## src/rtl/shk_arbiter_if.sv

```systemverilog
// Shake bus bundle seen by the round-robin arbiter: the NUM_PORT requester
// side (s_*), the single downstream target side (m_*) and the error-info port.
// The "master" modport is the arbiter's view (it masters the downstream bus);
// the "slave" modport is the view of the surrounding requesters and target.
interface shk_arbiter_if #(
    parameter int NUM_PORT    = 4,
    parameter int WD_SHK_SYNC = 16,
    parameter int WD_SHK_DLAY = 15,
    parameter int WD_ERR_INFO = 4
);
    logic [NUM_PORT-1:0]             s_shk_arb_wvalid;
    logic [NUM_PORT*WD_SHK_SYNC-1:0] s_shk_arb_smosi;
    logic [NUM_PORT*WD_SHK_DLAY-1:0] s_shk_arb_dmosi;
    logic [NUM_PORT-1:0]             s_shk_arb_wready;
    logic [NUM_PORT*WD_SHK_SYNC-1:0] s_shk_arb_smiso;
    logic [NUM_PORT*WD_SHK_DLAY-1:0] s_shk_arb_dmiso;

    logic                            m_shk_arb_wvalid;
    logic [WD_SHK_SYNC-1:0]          m_shk_arb_smosi;
    logic [WD_SHK_DLAY-1:0]          m_shk_arb_dmosi;
    logic                            m_shk_arb_wready;
    logic [WD_SHK_SYNC-1:0]          m_shk_arb_smiso;
    logic [WD_SHK_DLAY-1:0]          m_shk_arb_dmiso;

    logic [WD_ERR_INFO-1:0]          m_err_arb_info1;

    modport master (
        input  s_shk_arb_wvalid, s_shk_arb_smosi, s_shk_arb_dmosi,
        output s_shk_arb_wready, s_shk_arb_smiso, s_shk_arb_dmiso,
        output m_shk_arb_wvalid, m_shk_arb_smosi, m_shk_arb_dmosi,
        input  m_shk_arb_wready, m_shk_arb_smiso, m_shk_arb_dmiso,
        output m_err_arb_info1
    );

    modport slave (
        output s_shk_arb_wvalid, s_shk_arb_smosi, s_shk_arb_dmosi,
        input  s_shk_arb_wready, s_shk_arb_smiso, s_shk_arb_dmiso,
        input  m_shk_arb_wvalid, m_shk_arb_smosi, m_shk_arb_dmosi,
        output m_shk_arb_wready, m_shk_arb_smiso, m_shk_arb_dmiso,
        input  m_err_arb_info1
    );
endinterface

```

## src/rtl/shk_arbiter.sv

```systemverilog
// Round-robin arbiter sharing one shake master port between NUM_PORT
// requesters, with a per-transaction timeout that frees a hung target.
//
// state  | meaning
// -------+--------------------------------------------------------------
// IDLE   | no transaction; pick next requester from rr_ptr upward
// ISSUE  | m_wvalid high, waiting for m_wready or timeout
// RESP   | one-cycle s_wready to the granted port, advance rr_ptr
module shk_arbiter #(
    parameter int WD_SHK_SYNC = 16,
    parameter int WD_SHK_DLAY = 15,
    parameter int WD_ERR_INFO = 4,
    parameter int NUM_PORT    = 4,
    parameter int TIMEOUT     = 1023
) (
    input logic           i_sys_clk,
    input logic           i_sys_resetn,
    shk_arbiter_if.master shk_bus
);
    localparam int IW = $clog2(NUM_PORT);
    localparam int EW = WD_ERR_INFO - 2;
    localparam int CW = (TIMEOUT < 2) ? 1 : $clog2(TIMEOUT);
    // Counter value during the last cycle m_wvalid may stay high.
    localparam logic [CW-1:0] CNT_LAST = (TIMEOUT == 0) ? '0 : CW'(TIMEOUT - 1);

    typedef enum logic [1:0] {
        ST_IDLE  = 2'd0,
        ST_ISSUE = 2'd1,
        ST_RESP  = 2'd2
    } state_t;

    state_t                          state_q, state_d;
    logic [IW-1:0]                   grant_q, grant_d;
    logic [IW-1:0]                   rr_ptr_q, rr_ptr_d;
    logic [CW-1:0]                   cnt_q, cnt_d;
    logic [WD_SHK_SYNC-1:0]          m_smosi_q, m_smosi_d;
    logic [WD_SHK_DLAY-1:0]          m_dmosi_q, m_dmosi_d;
    logic [NUM_PORT*WD_SHK_SYNC-1:0] s_smiso_q, s_smiso_d;
    logic [NUM_PORT*WD_SHK_DLAY-1:0] s_dmiso_q, s_dmiso_d;
    logic                            err_pulse_q, err_pulse_d;
    logic                            err_sticky_q, err_sticky_d;
    logic [EW-1:0]                   err_idx_q, err_idx_d;

    logic                            pick_vld;
    logic [IW-1:0]                   pick_idx;
    logic [IW-1:0]                   scan_idx;
    logic                            timeout_hit;
    logic                            m_wvalid_c;
    logic [NUM_PORT-1:0]             s_wready_c;

    assign timeout_hit = (TIMEOUT != 0) && (cnt_q == CNT_LAST);

    // Round-robin search: first requesting port at or above rr_ptr, with wrap.
    always_comb begin
        pick_vld = 1'b0;
        pick_idx = '0;
        scan_idx = '0;
        for (int k = 0; k < NUM_PORT; k++) begin
            scan_idx = IW'((int'(rr_ptr_q) + k) % NUM_PORT);
            if (!pick_vld && shk_bus.s_shk_arb_wvalid[scan_idx]) begin
                pick_vld = 1'b1;
                pick_idx = scan_idx;
            end
        end
    end

    // State and datapath registers, synchronous active-low reset.
    always_ff @(posedge i_sys_clk) begin
        if (!i_sys_resetn) begin
            state_q      <= ST_IDLE;
            grant_q      <= '0;
            rr_ptr_q     <= '0;
            cnt_q        <= '0;
            m_smosi_q    <= '0;
            m_dmosi_q    <= '0;
            s_smiso_q    <= '0;
            s_dmiso_q    <= '0;
            err_pulse_q  <= 1'b0;
            err_sticky_q <= 1'b0;
            err_idx_q    <= '0;
        end else begin
            state_q      <= state_d;
            grant_q      <= grant_d;
            rr_ptr_q     <= rr_ptr_d;
            cnt_q        <= cnt_d;
            m_smosi_q    <= m_smosi_d;
            m_dmosi_q    <= m_dmosi_d;
            s_smiso_q    <= s_smiso_d;
            s_dmiso_q    <= s_dmiso_d;
            err_pulse_q  <= err_pulse_d;
            err_sticky_q <= err_sticky_d;
            err_idx_q    <= err_idx_d;
        end
    end

    // Next-state logic; m_wready wins over a coincident timeout.
    always_comb begin
        state_d = state_q;
        case (state_q)
            ST_IDLE:  if (pick_vld) state_d = ST_ISSUE;
            ST_ISSUE: if (shk_bus.m_shk_arb_wready || timeout_hit) state_d = ST_RESP;
            ST_RESP:  state_d = ST_IDLE;
            default:  state_d = ST_IDLE;
        endcase
    end

    // Datapath next values: grant latch, response capture, timeout reporting.
    always_comb begin
        grant_d      = grant_q;
        rr_ptr_d     = rr_ptr_q;
        cnt_d        = cnt_q;
        m_smosi_d    = m_smosi_q;
        m_dmosi_d    = m_dmosi_q;
        s_smiso_d    = s_smiso_q;
        s_dmiso_d    = s_dmiso_q;
        err_pulse_d  = 1'b0;
        err_sticky_d = err_sticky_q;
        err_idx_d    = err_idx_q;
        case (state_q)
            ST_IDLE: begin
                if (pick_vld) begin
                    grant_d   = pick_idx;
                    m_smosi_d = shk_bus.s_shk_arb_smosi[pick_idx*WD_SHK_SYNC +: WD_SHK_SYNC];
                    m_dmosi_d = shk_bus.s_shk_arb_dmosi[pick_idx*WD_SHK_DLAY +: WD_SHK_DLAY];
                    cnt_d     = '0;
                end
            end
            ST_ISSUE: begin
                cnt_d = cnt_q + CW'(1);
                if (shk_bus.m_shk_arb_wready) begin
                    s_smiso_d[grant_q*WD_SHK_SYNC +: WD_SHK_SYNC] = shk_bus.m_shk_arb_smiso;
                    s_dmiso_d[grant_q*WD_SHK_DLAY +: WD_SHK_DLAY] = shk_bus.m_shk_arb_dmiso;
                end else if (timeout_hit) begin
                    s_smiso_d[grant_q*WD_SHK_SYNC +: WD_SHK_SYNC] = '0;
                    s_dmiso_d[grant_q*WD_SHK_DLAY +: WD_SHK_DLAY] = '0;
                    err_pulse_d  = 1'b1;
                    err_sticky_d = 1'b1;
                    err_idx_d    = EW'(grant_q);
                end
            end
            ST_RESP: begin
                rr_ptr_d = (grant_q == IW'(NUM_PORT - 1)) ? '0 : grant_q + IW'(1);
            end
            default: ;
        endcase
    end

    // Handshake outputs decoded from the current state.
    always_comb begin
        m_wvalid_c = (state_q == ST_ISSUE);
        s_wready_c = '0;
        if (state_q == ST_RESP) s_wready_c[grant_q] = 1'b1;
    end

    assign shk_bus.m_shk_arb_wvalid = m_wvalid_c;
    assign shk_bus.m_shk_arb_smosi  = m_smosi_q;
    assign shk_bus.m_shk_arb_dmosi  = m_dmosi_q;
    assign shk_bus.s_shk_arb_wready = s_wready_c;
    assign shk_bus.s_shk_arb_smiso  = s_smiso_q;
    assign shk_bus.s_shk_arb_dmiso  = s_dmiso_q;
    assign shk_bus.m_err_arb_info1  = {err_idx_q, err_sticky_q, err_pulse_q};
endmodule
```

## src/flat_wrapper.sv

```systemverilog
// flat-port wrapper written by rule: the top's interface ports become plain ports
module shk_arbiter_flat 
#(
    parameter int WD_SHK_SYNC = 16,
    parameter int WD_SHK_DLAY = 15,
    parameter int WD_ERR_INFO = 4,
    parameter int NUM_PORT    = 4,
    parameter int TIMEOUT     = 1023
)
  (i_sys_clk, i_sys_resetn, shk_bus_s_shk_arb_wvalid, shk_bus_s_shk_arb_smosi, shk_bus_s_shk_arb_dmosi, shk_bus_s_shk_arb_wready, shk_bus_s_shk_arb_smiso, shk_bus_s_shk_arb_dmiso, shk_bus_m_shk_arb_wvalid, shk_bus_m_shk_arb_smosi, shk_bus_m_shk_arb_dmosi, shk_bus_m_shk_arb_wready, shk_bus_m_shk_arb_smiso, shk_bus_m_shk_arb_dmiso, shk_bus_m_err_arb_info1);
  shk_arbiter_if #(.NUM_PORT(NUM_PORT), .WD_SHK_SYNC(WD_SHK_SYNC), .WD_SHK_DLAY(WD_SHK_DLAY), .WD_ERR_INFO(WD_ERR_INFO)) shk_bus_i ();
  input logic i_sys_clk;
  input logic i_sys_resetn;
  input wire logic [$bits(shk_bus_i.s_shk_arb_wvalid)-1:0] shk_bus_s_shk_arb_wvalid;
  input wire logic [$bits(shk_bus_i.s_shk_arb_smosi)-1:0] shk_bus_s_shk_arb_smosi;
  input wire logic [$bits(shk_bus_i.s_shk_arb_dmosi)-1:0] shk_bus_s_shk_arb_dmosi;
  output wire logic [$bits(shk_bus_i.s_shk_arb_wready)-1:0] shk_bus_s_shk_arb_wready;
  output wire logic [$bits(shk_bus_i.s_shk_arb_smiso)-1:0] shk_bus_s_shk_arb_smiso;
  output wire logic [$bits(shk_bus_i.s_shk_arb_dmiso)-1:0] shk_bus_s_shk_arb_dmiso;
  output wire logic [$bits(shk_bus_i.m_shk_arb_wvalid)-1:0] shk_bus_m_shk_arb_wvalid;
  output wire logic [$bits(shk_bus_i.m_shk_arb_smosi)-1:0] shk_bus_m_shk_arb_smosi;
  output wire logic [$bits(shk_bus_i.m_shk_arb_dmosi)-1:0] shk_bus_m_shk_arb_dmosi;
  input wire logic [$bits(shk_bus_i.m_shk_arb_wready)-1:0] shk_bus_m_shk_arb_wready;
  input wire logic [$bits(shk_bus_i.m_shk_arb_smiso)-1:0] shk_bus_m_shk_arb_smiso;
  input wire logic [$bits(shk_bus_i.m_shk_arb_dmiso)-1:0] shk_bus_m_shk_arb_dmiso;
  output wire logic [$bits(shk_bus_i.m_err_arb_info1)-1:0] shk_bus_m_err_arb_info1;
  assign shk_bus_i.s_shk_arb_wvalid = shk_bus_s_shk_arb_wvalid;
  assign shk_bus_i.s_shk_arb_smosi = shk_bus_s_shk_arb_smosi;
  assign shk_bus_i.s_shk_arb_dmosi = shk_bus_s_shk_arb_dmosi;
  assign shk_bus_s_shk_arb_wready = shk_bus_i.s_shk_arb_wready;
  assign shk_bus_s_shk_arb_smiso = shk_bus_i.s_shk_arb_smiso;
  assign shk_bus_s_shk_arb_dmiso = shk_bus_i.s_shk_arb_dmiso;
  assign shk_bus_m_shk_arb_wvalid = shk_bus_i.m_shk_arb_wvalid;
  assign shk_bus_m_shk_arb_smosi = shk_bus_i.m_shk_arb_smosi;
  assign shk_bus_m_shk_arb_dmosi = shk_bus_i.m_shk_arb_dmosi;
  assign shk_bus_i.m_shk_arb_wready = shk_bus_m_shk_arb_wready;
  assign shk_bus_i.m_shk_arb_smiso = shk_bus_m_shk_arb_smiso;
  assign shk_bus_i.m_shk_arb_dmiso = shk_bus_m_shk_arb_dmiso;
  assign shk_bus_m_err_arb_info1 = shk_bus_i.m_err_arb_info1;
  shk_arbiter #(.WD_SHK_SYNC(WD_SHK_SYNC), .WD_SHK_DLAY(WD_SHK_DLAY), .WD_ERR_INFO(WD_ERR_INFO), .NUM_PORT(NUM_PORT), .TIMEOUT(TIMEOUT)) u_core (.i_sys_clk(i_sys_clk), .i_sys_resetn(i_sys_resetn), .shk_bus(shk_bus_i));
endmodule
```

## config.mk

```make
export PLATFORM = ihp-sg13g2
export DESIGN_NAME = shk_arbiter_flat
export DESIGN_NICKNAME = d
export VERILOG_FILES = /design/src/rtl/shk_arbiter_if.sv /design/src/rtl/shk_arbiter.sv /design/src/flat_wrapper.sv
export SDC_FILE = /design/constraint.sdc
export NUM_CORES = 1
export LEC_CHECK = 0
export ABC_AREA = 1
export BUFFER_PORTS_ARGS = -buffer_cell sg13g2_buf_2
export CAP_MARGIN = 15
export CELL_PAD_IN_SITES_DETAIL_PLACEMENT = 1
export CELL_PAD_IN_SITES_GLOBAL_PLACEMENT = 1
export CORE_UTILIZATION = 40
export DETAILED_ROUTE_END_ITERATION = 6
export GPL_TIMING_DRIVEN = 0
export HOLD_SLACK_MARGIN = 0.02
export PLACE_DENSITY = 0.84
export SLEW_MARGIN = 20
export SYNTH_ARGS = -nofsm -noshare
export SYNTH_HDL_FRONTEND = slang
export SYNTH_SLANG_ARGS = --single-unit
```

## constraint.sdc

```tcl
create_clock -name i_sys_clk -period 1.8 [get_ports i_sys_clk]
set_clock_uncertainty 0.05 [all_clocks]
set_input_delay 0.18 -clock i_sys_clk [delete_from_list [all_inputs] [get_ports i_sys_clk]]
set_output_delay 0.18 -clock i_sys_clk [all_outputs]
set_load 0.02 [all_outputs]
```

==> impl_metrics.json, run 1 <==
{
  "status": "finished, violations left",
  "violations": "fanout limit",
  "critPathCaptureType": "flop",
  "vias": 10100,
  "avgSynthCellArea_um2": 15.5,
  "worstPathRequired_ps": 2000,
  "grt_pass1_wl_um": 84800,
  "cts_tree": "done",
  "tap-cell-count": 0,
  "cp-start-kind": "flop",
  "max_freq_mhz": 580,
  "yosys_warnings": 1,
  "drc": 0,
  "ys_ff_latch": 175,
  "hp-class": "input port to flop",
  "clock-root-buffer": "buf_8",
  "cts.path.max_buffers": 3,
  "dieArea_um2": 58300,
  "setup-violations-final": 0,
  "ios": 326,
  "min_to": "u_core.shk_bus.m_shk_arb_dmosi[10]$_SDFFE_PN0P_",
  "drtAntennaViolNets": 0,
  "ir_drop_uv": 8770,
  "worst_pin_slew_ps": 344,
  "path_clk_slew_ps": 30,
  "hold_viol_final": 0,
  "yosysMostFrequentCell": "dfrbpq_1",
  "totalWireLength_um": 59200,
  "io_buffer_count": 323,
  "yosys.area_share.simple_pct": 24.2,
  "avgViaCountPerCell": 5.66,
  "drive_above_1_share_pct": 31.9,
  "fill_cells": 2942,
  "cts_buffers": 49,
  "track_usage_pct": 13.1,
  "nets": 1936,
  "path_class": "flop to flop",
  "synth-compound-area-share_pct": 14.1,
  "dp_hpwl_um": 45900,
  "cts.sinks": 175,
  "wl_metal2_um": 32400,
  "muxShareOfSynthArea_pct": 0,
  "dpl.cell_count": 1669,
  "metal3_length_um": 23300,
  "maxSlewHeadroom_pct": 86.3,
  "cap_viol_max_count": 0,
  "leakage_uw": 1.08,
  "syn_area_um2": 17000,
  "drv_fanout": 1,
  "r2r-end": "u_core.shk_bus.m_shk_arb_smosi[10]$_SDFFE_PN0P_",
  "core.rowCount": 54,
  "synth_cells": 1100,
  "syn_to_final_growth_pct": 44.0,
  "design.core.area_um2": 42000,
  "insertion_delay_ps": 370,
  "crit_arrival_ps": 1920,
  "synth_xor_xnor_area_share_pct": 0.170,
  "grt_antenna_before_repair": 0,
  "ys.flop_type": "dfrbpq_1",
  "reg2reg_depth": 15,
  "synth_comb_area_leader": "simple AND/OR/NAND/NOR gates",
  "layout_min_cycle_time_ps": 1720,
  "worst_hold_path.num_cells": 4,
  "grt_max_degree": 17,
  "slew_viol_final": 0,
  "p_per_area_nw_per_um2": 470,
  "r2r-start": "u_core.rr_ptr_q[0]$_SDFFE_PN0P_",
  "total_power_uw": 11500,
  "dr_wl_metal4_um": 3460,
  "yosysSeqAreaShare_pct": 50.3,
  "first_global_vias": 10400,
  "htree_levels": 5,
  "finalCritPeriodShare_pct": 95.7,
  "yosys.area.top_type": "dfrbpq_1",
  "grt_overflow": 0,
  "place.gp.congestion": 0.575,
  "final_cells": 1787,
  "min-delay-start": "shk_bus_s_shk_arb_dmosi[10]",
  "die_h_um": 241,
  "reg2reg_slack_ps": 80,
  "synth_cell_types": 31,
  "die_x_um": 241,
  "drt_iter0_drc": 683,
  "synthDominantCellAreaShare_pct": 50.3,
  "drtPass1Iterations": 5,
  "start_util_pct": 40.6,
  "synth.cells.most_frequent": "dfrbpq_1, nand2_1, a21oi_1, o21ai_1, nand3_1",
  "ys_top_cells_by_area": "dfrbpq_1, nand2_1, a21oi_1",
  "wire_per_inst_um": 33.2,
  "antenna_cells": 0,
  "path_max_fanout": 8
}
==> layer usage <==
layer	vias up	global-route usage, %	part of all wire, %
Metal1	4896	-	-
Metal2	4827	34.1	55
Metal3	384	18.7	39
Metal4	6	1.28	5.8
Metal5	-	0	0.12
==> cells by family (layout without fill, tap and decap cells) <==
| logic type | after synthesis | after routing |
|---|---|---|
| buffers and inverters | 198 | 711 |
| AND/OR/NAND/NOR | 460 | 460 |
| XOR/XNOR | 2 | 2 |
| flip-flops | 175 | 175 |
| other | 1 | 175 |
| AO/OA/AOI/OAI | 264 | 264 |
==> how the worst max path moves through the flow <==
stage                                          startpoint                                         endpoint  cells after the start
final                     u_core.rr_ptr_q[0]$_SDFFE_PN0P_  u_core.shk_bus.m_shk_arb_smosi[10]$_SDFFE_PN0P_                     15
after global routing      u_core.rr_ptr_q[0]$_SDFFE_PN0P_  u_core.shk_bus.m_shk_arb_dmosi[12]$_SDFFE_PN0P_                     16
after CTS                 u_core.rr_ptr_q[0]$_SDFFE_PN0P_  u_core.shk_bus.m_shk_arb_dmosi[12]$_SDFFE_PN0P_                     20
after detailed placement  u_core.rr_ptr_q[0]$_SDFFE_PN0P_  u_core.shk_bus.m_shk_arb_dmosi[12]$_SDFFE_PN0P_                     19
after global placement    u_core.rr_ptr_q[0]$_SDFFE_PN0P_   u_core.shk_bus.m_shk_arb_smosi[3]$_SDFFE_PN0P_                     14
after floorplan           u_core.rr_ptr_q[0]$_SDFFE_PN0P_  u_core.shk_bus.m_shk_arb_dmosi[12]$_SDFFE_PN0P_                     14
==> cells in the final DEF, fill, tap and decap left out, drive strengths merged <==
cell type | synthesis | routed
nand2 | 204 | 204
and2 | 1 | 1
a21o | 1 | 1
dlygate4sd3 | 0 | 44
nor2 | 44 | 44
xor2 | 1 | 1
dfrbpq | 175 | 175
o21ai | 129 | 129
nor3 | 14 | 14
nand3 | 118 | 118
inv | 116 | 131
buf | 82 | 536
nand2b | 56 | 56
xnor2 | 1 | 1
nand4 | 2 | 2
a21oi | 134 | 134
nor4 | 2 | 2
nor2b | 19 | 19
tiehi | 1 | 175
==> metrics by stage <==
step           area [µm²]  setup TNS [ps]  setup WS [ps]  hold slack (ps)  utilization (%)
3_3_place_gp        21200               0            229              227             50.5
5_1_grt             24500           -35.4          -13.1             23.6             58.4
2_1_floorplan       18300               0            418              233                -
3_5_place_dp        21800          -28880          -1120              233             51.8
6_report            24500               0           77.1             32.2             58.4
4_1_cts             24200               0           7.27             20.8             57.6
==> flip-flops by register name, summed over array words and instances (netlist names) <==
| register | cells |
|---|---|
| u_core.rr_ptr_q | 2 |
| u_core.shk_bus.m_shk_arb_dmosi | 15 |
| u_core.shk_bus.s_shk_arb_smiso | 64 |
| u_core.err_pulse_q | 1 |
| u_core.shk_bus.s_shk_arb_dmiso | 60 |
| u_core.err_sticky_q | 1 |
| u_core.state_q | 2 |
| u_core.cnt_q | 10 |
| u_core.grant_q | 2 |
| u_core.shk_bus.m_shk_arb_smosi | 16 |
| u_core.err_idx_q | 2 |
==> power by group <==
part | total, µW | internal [µW] | switching, µW
clock | 4040 | 2660 | 1380
sequential | 5660 | 5570 | 86.2
combinational | 1840 | 811 | 1030
==> critical path, cell delays in order, from the launching register on <==
cell      delay, ps
dfrbpq_2        210
buf_16           90
xor2_1          140
nor2_1           70
nor2_2          110
nand2_2          60
nand3_1          50
buf_4           100
buf_2           110
buf_2           100
buf_2           130
nand3_1          90
nand3_1          70
nand2_1          90
nand2_1          60
nand2_1          60
==> area by class of cell <==
type                    instances  area (µm²)  area share (%)
multi-input cells             726        6630            27.0
plain buffers                  79        1160            4.74
flip-flops and latches        175        8570            34.9
clock buffers                  49        1500            6.13
inverters                     116         664            2.71
repair buffers                452        4650            19.0
tie cells                     175        1270            5.18
clock inverters                15        81.6           0.333
==> repair_timing <==
action | 4_1_cts | 5_1_grt
resized for setup | 38 | 41
endpoints found under the setup margin | 51 | 102
gates cloned | 0 | 0
pin swaps | 8 | 16
hold endpoints to repair | 80 | 1
setup buffers | 3 | 10
hold buffers | 43 | 1
(Power assumes the default switching activity.)
==> run 2: changes to the inputs <==
Settings changed: PLACE_DENSITY 0.84 to 0.8.
==> run 2 against run 1 <==
The flow still finishes with violations (fanout limit). Register-to-register slack worse by 30 ps. Worst hold slack better by 6.4 ps. Maximum frequency shrank 1.6%. Sequential share of layout area is 0.054 points higher. Cell count grew 0.34%. Core utilization decreased by 0.091 points. Clock-buffer cell count unchanged. Final area fell by 0.16%. Largest cell class unchanged. Largest power group unchanged. Highest routed layer unchanged.
==> impl_metrics.json, run 2 (same netlist as run 1, synthesis figures left out) <==
{
  "metal3_length_um": 23200,
  "wire_per_inst_um": 32.1,
  "die_x_um": 241,
  "largest_register_ff_count": 64,
  "cp-start-kind": "flop",
  "drtPass1Iterations": 5,
  "hp-class": "input port to flop",
  "nets": 1942,
  "path_max_fanout": 8,
  "wl_metal2_um": 32000,
  "die_h_um": 241,
  "total_power_uw": 11500,
  "leakage_uw": 1.08,
  "p_per_area_nw_per_um2": 469,
  "slew_viol_final": 0,
  "reg2reg_depth": 20,
  "final_util_pct": 58.3,
  "drt_iter0_drc": 699,
  "crit_arrival_ps": 1950,
  "avgViaCountPerCell": 5.50,
  "htree_levels": 5,
  "p_int_uw": 9030,
  "drive_above_1_share_pct": 31.7,
  "cts_tree": "done",
  "syn_to_final_growth_pct": 43.8,
  "layout_min_cycle_time_ps": 1750,
  "whs_ps": 38.6,
  "maxSlewHeadroom_pct": 87.1,
  "grt_max_degree": 17,
  "pwr-share-clk_pct": 35.1,
  "vias": 9860,
  "multi_input_area_um2": 6620,
  "worstPathRequired_ps": 1990,
  "io_buffer_count": 323,
  "cts.path.max_buffers": 3,
  "max_freq_mhz": 571,
  "dr_wl_metal4_um": 2290,
  "fin_setup_tns_ps": 0,
  "setup-violations-final": 0,
  "antenna_cells": 0,
  "hold_viol_final": 0,
  "status": "finished, violations left",
  "dieArea_um2": 58300,
  "drc": 0,
  "start_util_pct": 40.6,
  "totalWireLength_um": 57500,
  "layout_common_cells": "buf_2, tiehi, dfrbpq_1",
  "grt_pass1_wl_um": 82300,
  "power_frac_seq_pct": 49.2,
  "rsz0062_at_grt": "yes",
  "tap-cell-count": 0,
  "finalCritPeriodShare_pct": 97.3,
  "cts.sinks": 175,
  "first_global_vias": 10200,
  "cap_viol_max_count": 0,
  "path_class": "flop to flop",
  "cts_buffers": 49,
  "path_clk_slew_ps": 30,
  "register_area_um2": 8570,
  "layout_commonest_cell": "buf_2",
  "insertion_delay_ps": 370,
  "violations": "fanout limit",
  "core.rowCount": 54,
  "worst_hold_path.num_cells": 3,
  "clock-root-buffer": "buf_8",
  "drv_fanout": 1,
  "design.core.area_um2": 42000,
  "drtAntennaViolNets": 0,
  "ir_drop_uv": 7970,
  "grt_overflow": 0,
  "combPwrFrac_pct": 15.7,
  "p_sw_uw": 2470,
  "worst_pin_slew_ps": 324,
  "fill_cells": 2951,
  "place.gp.congestion": 0.560,
  "p_sw_share_pct": 21.5,
  "grt_antenna_before_repair": 0,
  "track_usage_pct": 12.7,
  "critPathCaptureType": "flop",
  "dp_hpwl_um": 45200,
  "ios": 326
}
run 2: cell types whose count changed in the layout (fill, tap and decap cells not counted), sizes merged:
cell  previous run  this run
buf            536       542
run 2: path summary, 6_finish.rpt:
| kind | start | to | slack (ps) |
|---|---|---|---|
| hold reg to reg | u_core.shk_bus.s_shk_arb_smiso[20]$_SDFFE_PN0P_ | u_core.shk_bus.s_shk_arb_smiso[20]$_SDFFE_PN0P_ | 240 |
| setup / recovery | u_core.rr_ptr_q[0]$_SDFFE_PN0P_ | u_core.shk_bus.m_shk_arb_dmosi[14]$_SDFFE_PN0P_ | 50 |
| hold / removal | shk_bus_m_shk_arb_dmiso[8] | u_core.shk_bus.s_shk_arb_dmiso[38]$_SDFFE_PN0P_ | 40 |
| setup reg to reg | u_core.rr_ptr_q[0]$_SDFFE_PN0P_ | u_core.shk_bus.m_shk_arb_dmosi[14]$_SDFFE_PN0P_ | 50 |
run 2: per-stage QoR:
step | instances | area [µm²] | setup slack (ps)
floorplan | 1274 | 18300 | 418
global placement | 1597 | 21200 | 213
detailed placement | 1669 | 21800 | -1090
CTS | 1778 | 24200 | 6.35
global route | 1793 | 24500 | -59.3
finish | 1793 | 24500 | 49.1
run 2: power by group through the flow:
stage	registers, µW	logic (µW)	clock network, µW
after floorplan	5810	826	0
after global placement	5690	1480	0
after detailed placement	5700	1600	0
after CTS	5660	1690	4040
after global routing	5670	1950	4220
final	5660	1800	4030
run 2: layer usage:
layer | vias up | track usage, % | share of wire [%]
Metal1 | 4914 | - | -
Metal2 | 4696 | 33.4 | 56
Metal4 | 2 | 0.518 | 4.0
Metal3 | 248 | 18.6 | 40
Metal5 | - | 0 | 0.052
run 2: layout make-up:
class / instances / share of cell area, %
inverter: 116 / 2.78
buffer: 80 / 4.65
timing repair buffer: 457 / 18.9
tie: 175 / 5.18
multi-input combinational: 726 / 27.0
clock buffer: 49 / 6.14
clock inverter: 15 / 0.333
sequential: 175 / 35.0
run 2: critical path, cell delays in order, from the launching register on:
cell and delay (ps):
dfrbpq_2 210, buf_16 90, inv_16 30, nand2_2 30, nand2_2 80, nand2_2 70
inv_2 30, nor2_2 80, nand2_2 80, nand2_2 50, buf_8 80, nand2_2 80
buf_16 110, buf_16 80, buf_16 70, buf_16 70, buf_16 70, buf_1 80
nand2b_2 30, nand3_1 90, nand2_1 70
run 2: timing repair:
| item | in CTS | in global routing |
|---|---|---|
| endpoints found under the setup margin | 50 | 98 |
| pin swaps | 7 | 14 |
| endpoints found under the hold margin | 94 | 1 |
| setup buffers | 3 | 15 |
| hold buffers | 43 | 1 |
| gates resized for setup | 34 | 32 |
==> run 3: changes to the inputs <==
Settings changed: BUFFER_PORTS_ARGS -buffer_cell sg13g2_buf_2 to unset, CORE_UTILIZATION 40 to 45, DONT_BUFFER_PORTS set to 1, PLACE_DENSITY 0.8 to 0.75.
==> run 3 against run 2 <==
The run still ends with fanout limit unresolved. Critical path depth fell by 5. Maximum frequency is 4.5% higher. Sequential power up 3%. Final area down 11%. Setup slack improved by 75 ps. Combinational power shrank 27%. Critical path type unchanged. Critical endpoint is now u_core.shk_bus.m_shk_arb_dmosi[7]$_SDFFE_PN0P_.
==> impl_metrics.json, run 3 (same netlist as run 1, synthesis figures left out) <==
{
  "status": "finished, violations left",
  "violations": "fanout limit",
  "design.core.area_um2": 37400,
  "reg2reg_depth": 15,
  "die_h_um": 230,
  "drt_iter0_drc": 468,
  "r2r-end": "u_core.shk_bus.m_shk_arb_dmosi[7]$_SDFFE_PN0P_",
  "reg2reg_slack_ps": 120,
  "antenna_cells": 0,
  "drive_above_1_share_pct": 16.2,
  "critPathCaptureType": "flop",
  "critical_path.cell_chain": "buf_16 > xor2_1 > nand2_2 > inv_2 > nor2_2 > nand2_2 > nand2_2 > buf_1 > buf_2 > buf_1 > nand3_1 > nand3_1 > nand2_1 > nand2_1 > nand2_1",
  "multi_input_area_um2": 6600,
  "finalCritPeriodShare_pct": 93.1,
  "drtAntennaViolNets": 0,
  "grt_max_degree": 17,
  "worst_hold_path.num_cells": 5,
  "r2r-start": "u_core.rr_ptr_q[0]$_SDFFE_PN0P_",
  "dp_hpwl_um": 41100,
  "core.rowCount": 51,
  "crit_arrival_ps": 1890,
  "grt_pass1_wl_um": 73200,
  "ios": 326,
  "die_x_um": 230,
  "htree_levels": 5,
  "leakage_uw": 0.976,
  "clock-root-buffer": "buf_8",
  "layout_common_cells": "tiehi, dfrbpq_1, nand2_1",
  "wl_metal2_um": 27500,
  "whs_ps": 41.2,
  "cts.path.max_buffers": 3,
  "worstPathRequired_ps": 2010,
  "drtPass1Iterations": 4,
  "wire_per_inst_um": 34.4,
  "cp_slowest_cell": "dfrbpq_2",
  "path_class": "flop to flop",
  "dieArea_um2": 52700,
  "post-place-ws_ps": -795,
  "grt_antenna_before_repair": 0,
  "avgViaCountPerCell": 5.78,
  "grt_overflow": 0,
  "first_global_vias": 8923,
  "hold_viol_final": 0,
  "setup_ws_ps": 124,
  "worst_pin_slew_ps": 408,
  "hp-class": "input port to flop",
  "layout_min_cycle_time_ps": 1680,
  "power_frac_seq_pct": 52.2,
  "drv_fanout": 1,
  "drc": 0,
  "cts.sinks": 175,
  "tap-cell-count": 0,
  "layout_commonest_cell": "tiehi",
  "max_freq_mhz": 597,
  "p_per_area_nw_per_um2": 514,
  "nets": 1633,
  "register_area_um2": 8570,
  "path_max_fanout": 8,
  "track_usage_pct": 12.5,
  "p_int_uw": 8840,
  "maxSlewHeadroom_pct": 83.7,
  "cp-start-kind": "flop",
  "metal3_length_um": 22400,
  "largest_register_ff_count": 64,
  "fill_cells": 2535,
  "p_sw_share_pct": 20.9,
  "min-delay-start": "shk_bus_s_shk_arb_dmosi[0]",
  "final_cells": 1484,
  "syn_to_final_growth_pct": 27.6,
  "dpl.cell_count": 1346,
  "cts_tree": "done",
  "pwr-share-clk_pct": 35.9,
  "io_buffer_count": 0,
  "dr_wl_metal4_um": 1080,
  "setup-violations-final": 0,
  "total_power_uw": 11200,
  "slew_viol_final": 0,
  "path_clk_slew_ps": 30,
  "cap_viol_max_count": 0,
  "place.gp.congestion": 0.559,
  "cts_buffers": 49,
  "insertion_delay_ps": 380,
  "start_util_pct": 45.6,
  "p_sw_uw": 2330,
  "vias": 8572,
  "ir_drop_uv": 9830,
  "totalWireLength_um": 51000,
  "combPwrFrac_pct": 11.9,
  "min_to": "u_core.shk_bus.m_shk_arb_dmosi[0]$_SDFFE_PN0P_",
  "critPathMaxStageDelay_ps": 200
}
[run 3: changes by cell type in the layout (fill, tap and decap cells not counted), moves of 2 or more]
cell,delta
nor2b_2,+2
dlygate4sd3_1,+18
buf_16,-3
nor2b_1,-2
buf_2,-325
buf_1,-3
nand2_2,-6
nand2_1,+6
buf_8,+3
[run 3: critical path: cells and delay by family (launching register included)]
| kind | cells | cell delay, ps |
|---|---|---|
| xor gates and xnor gates | 1 | 140 |
| buffers and inverters | 5 | 470 |
| DFF | 1 | 200 |
| and+or+nand+nor | 9 | 690 |
[run 3: final cells by class]
class                   count  area share [%]
inverters                 116            3.05
flip-flops and latches    175            39.4
clock inverters            15           0.375
clock buffers              49            6.92
repair buffers            150            8.89
plain buffers              78            5.13
tie cells                 175            5.84
multi-input cells         726            30.4
[run 3: through the flow]
| step | instance area, µm² | utilization [%] | TNS (ps) |
|---|---|---|---|
| after global routing | 21700 | 58.2 | -89.5 |
| final | 21700 | 58.2 | 0 |
| after global placement | 18300 | 49.0 | 0 |
| after detailed placement | 18800 | 50.4 | -26560 |
| after floorplan | 18300 | - | 0 |
| after CTS | 21500 | 57.5 | 0 |
[run 3: worst max path at each step]
stage,endpoint,depth (start not counted),slack [ps],start
finish,u_core.shk_bus.m_shk_arb_dmosi[7]$_SDFFE_PN0P_,15,120,u_core.rr_ptr_q[0]$_SDFFE_PN0P_
detailed placement,u_core.shk_bus.m_shk_arb_smosi[4]$_SDFFE_PN0P_,19,-790,u_core.rr_ptr_q[0]$_SDFFE_PN0P_
global placement,u_core.shk_bus.s_shk_arb_dmiso[29]$_SDFFE_PN0P_,5,180,shk_bus_m_shk_arb_wready
global route,u_core.shk_bus.m_shk_arb_dmosi[7]$_SDFFE_PN0P_,15,-30,u_core.rr_ptr_q[0]$_SDFFE_PN0P_
floorplan,u_core.shk_bus.m_shk_arb_dmosi[12]$_SDFFE_PN0P_,14,420,u_core.rr_ptr_q[0]$_SDFFE_PN0P_
CTS,u_core.shk_bus.m_shk_arb_dmosi[2]$_SDFFE_PN0P_,16,2,u_core.rr_ptr_q[0]$_SDFFE_PN0P_
[run 3: power by group through the flow]
stage | combinational, µW | sequential, µW | clock [µW]
global placement | 1040 | 5890 | 0
finish | 1320 | 5840 | 4010
detailed placement | 1140 | 5890 | 0
CTS | 1260 | 5840 | 4040
floorplan | 826 | 5810 | 0
global route | 1460 | 5860 | 4220
[run 3: metal layers]
metal	part of all wire [%]	global-route usage [%]
Metal4	2.1	0.132
Metal2	54	31.4
Metal5	0.15	0
Metal3	44	19.8
[run 3: repair_timing]
| item | 4_1_cts | 5_1_grt |
|---|---|---|
| setup buffers | 4 | 12 |
| pin swaps | 4 | 11 |
| endpoints found under the hold margin | 127 | 6 |
| setup endpoints to repair | 54 | 94 |
| gates resized for setup | 31 | 34 |
| hold buffers | 56 | 6 |
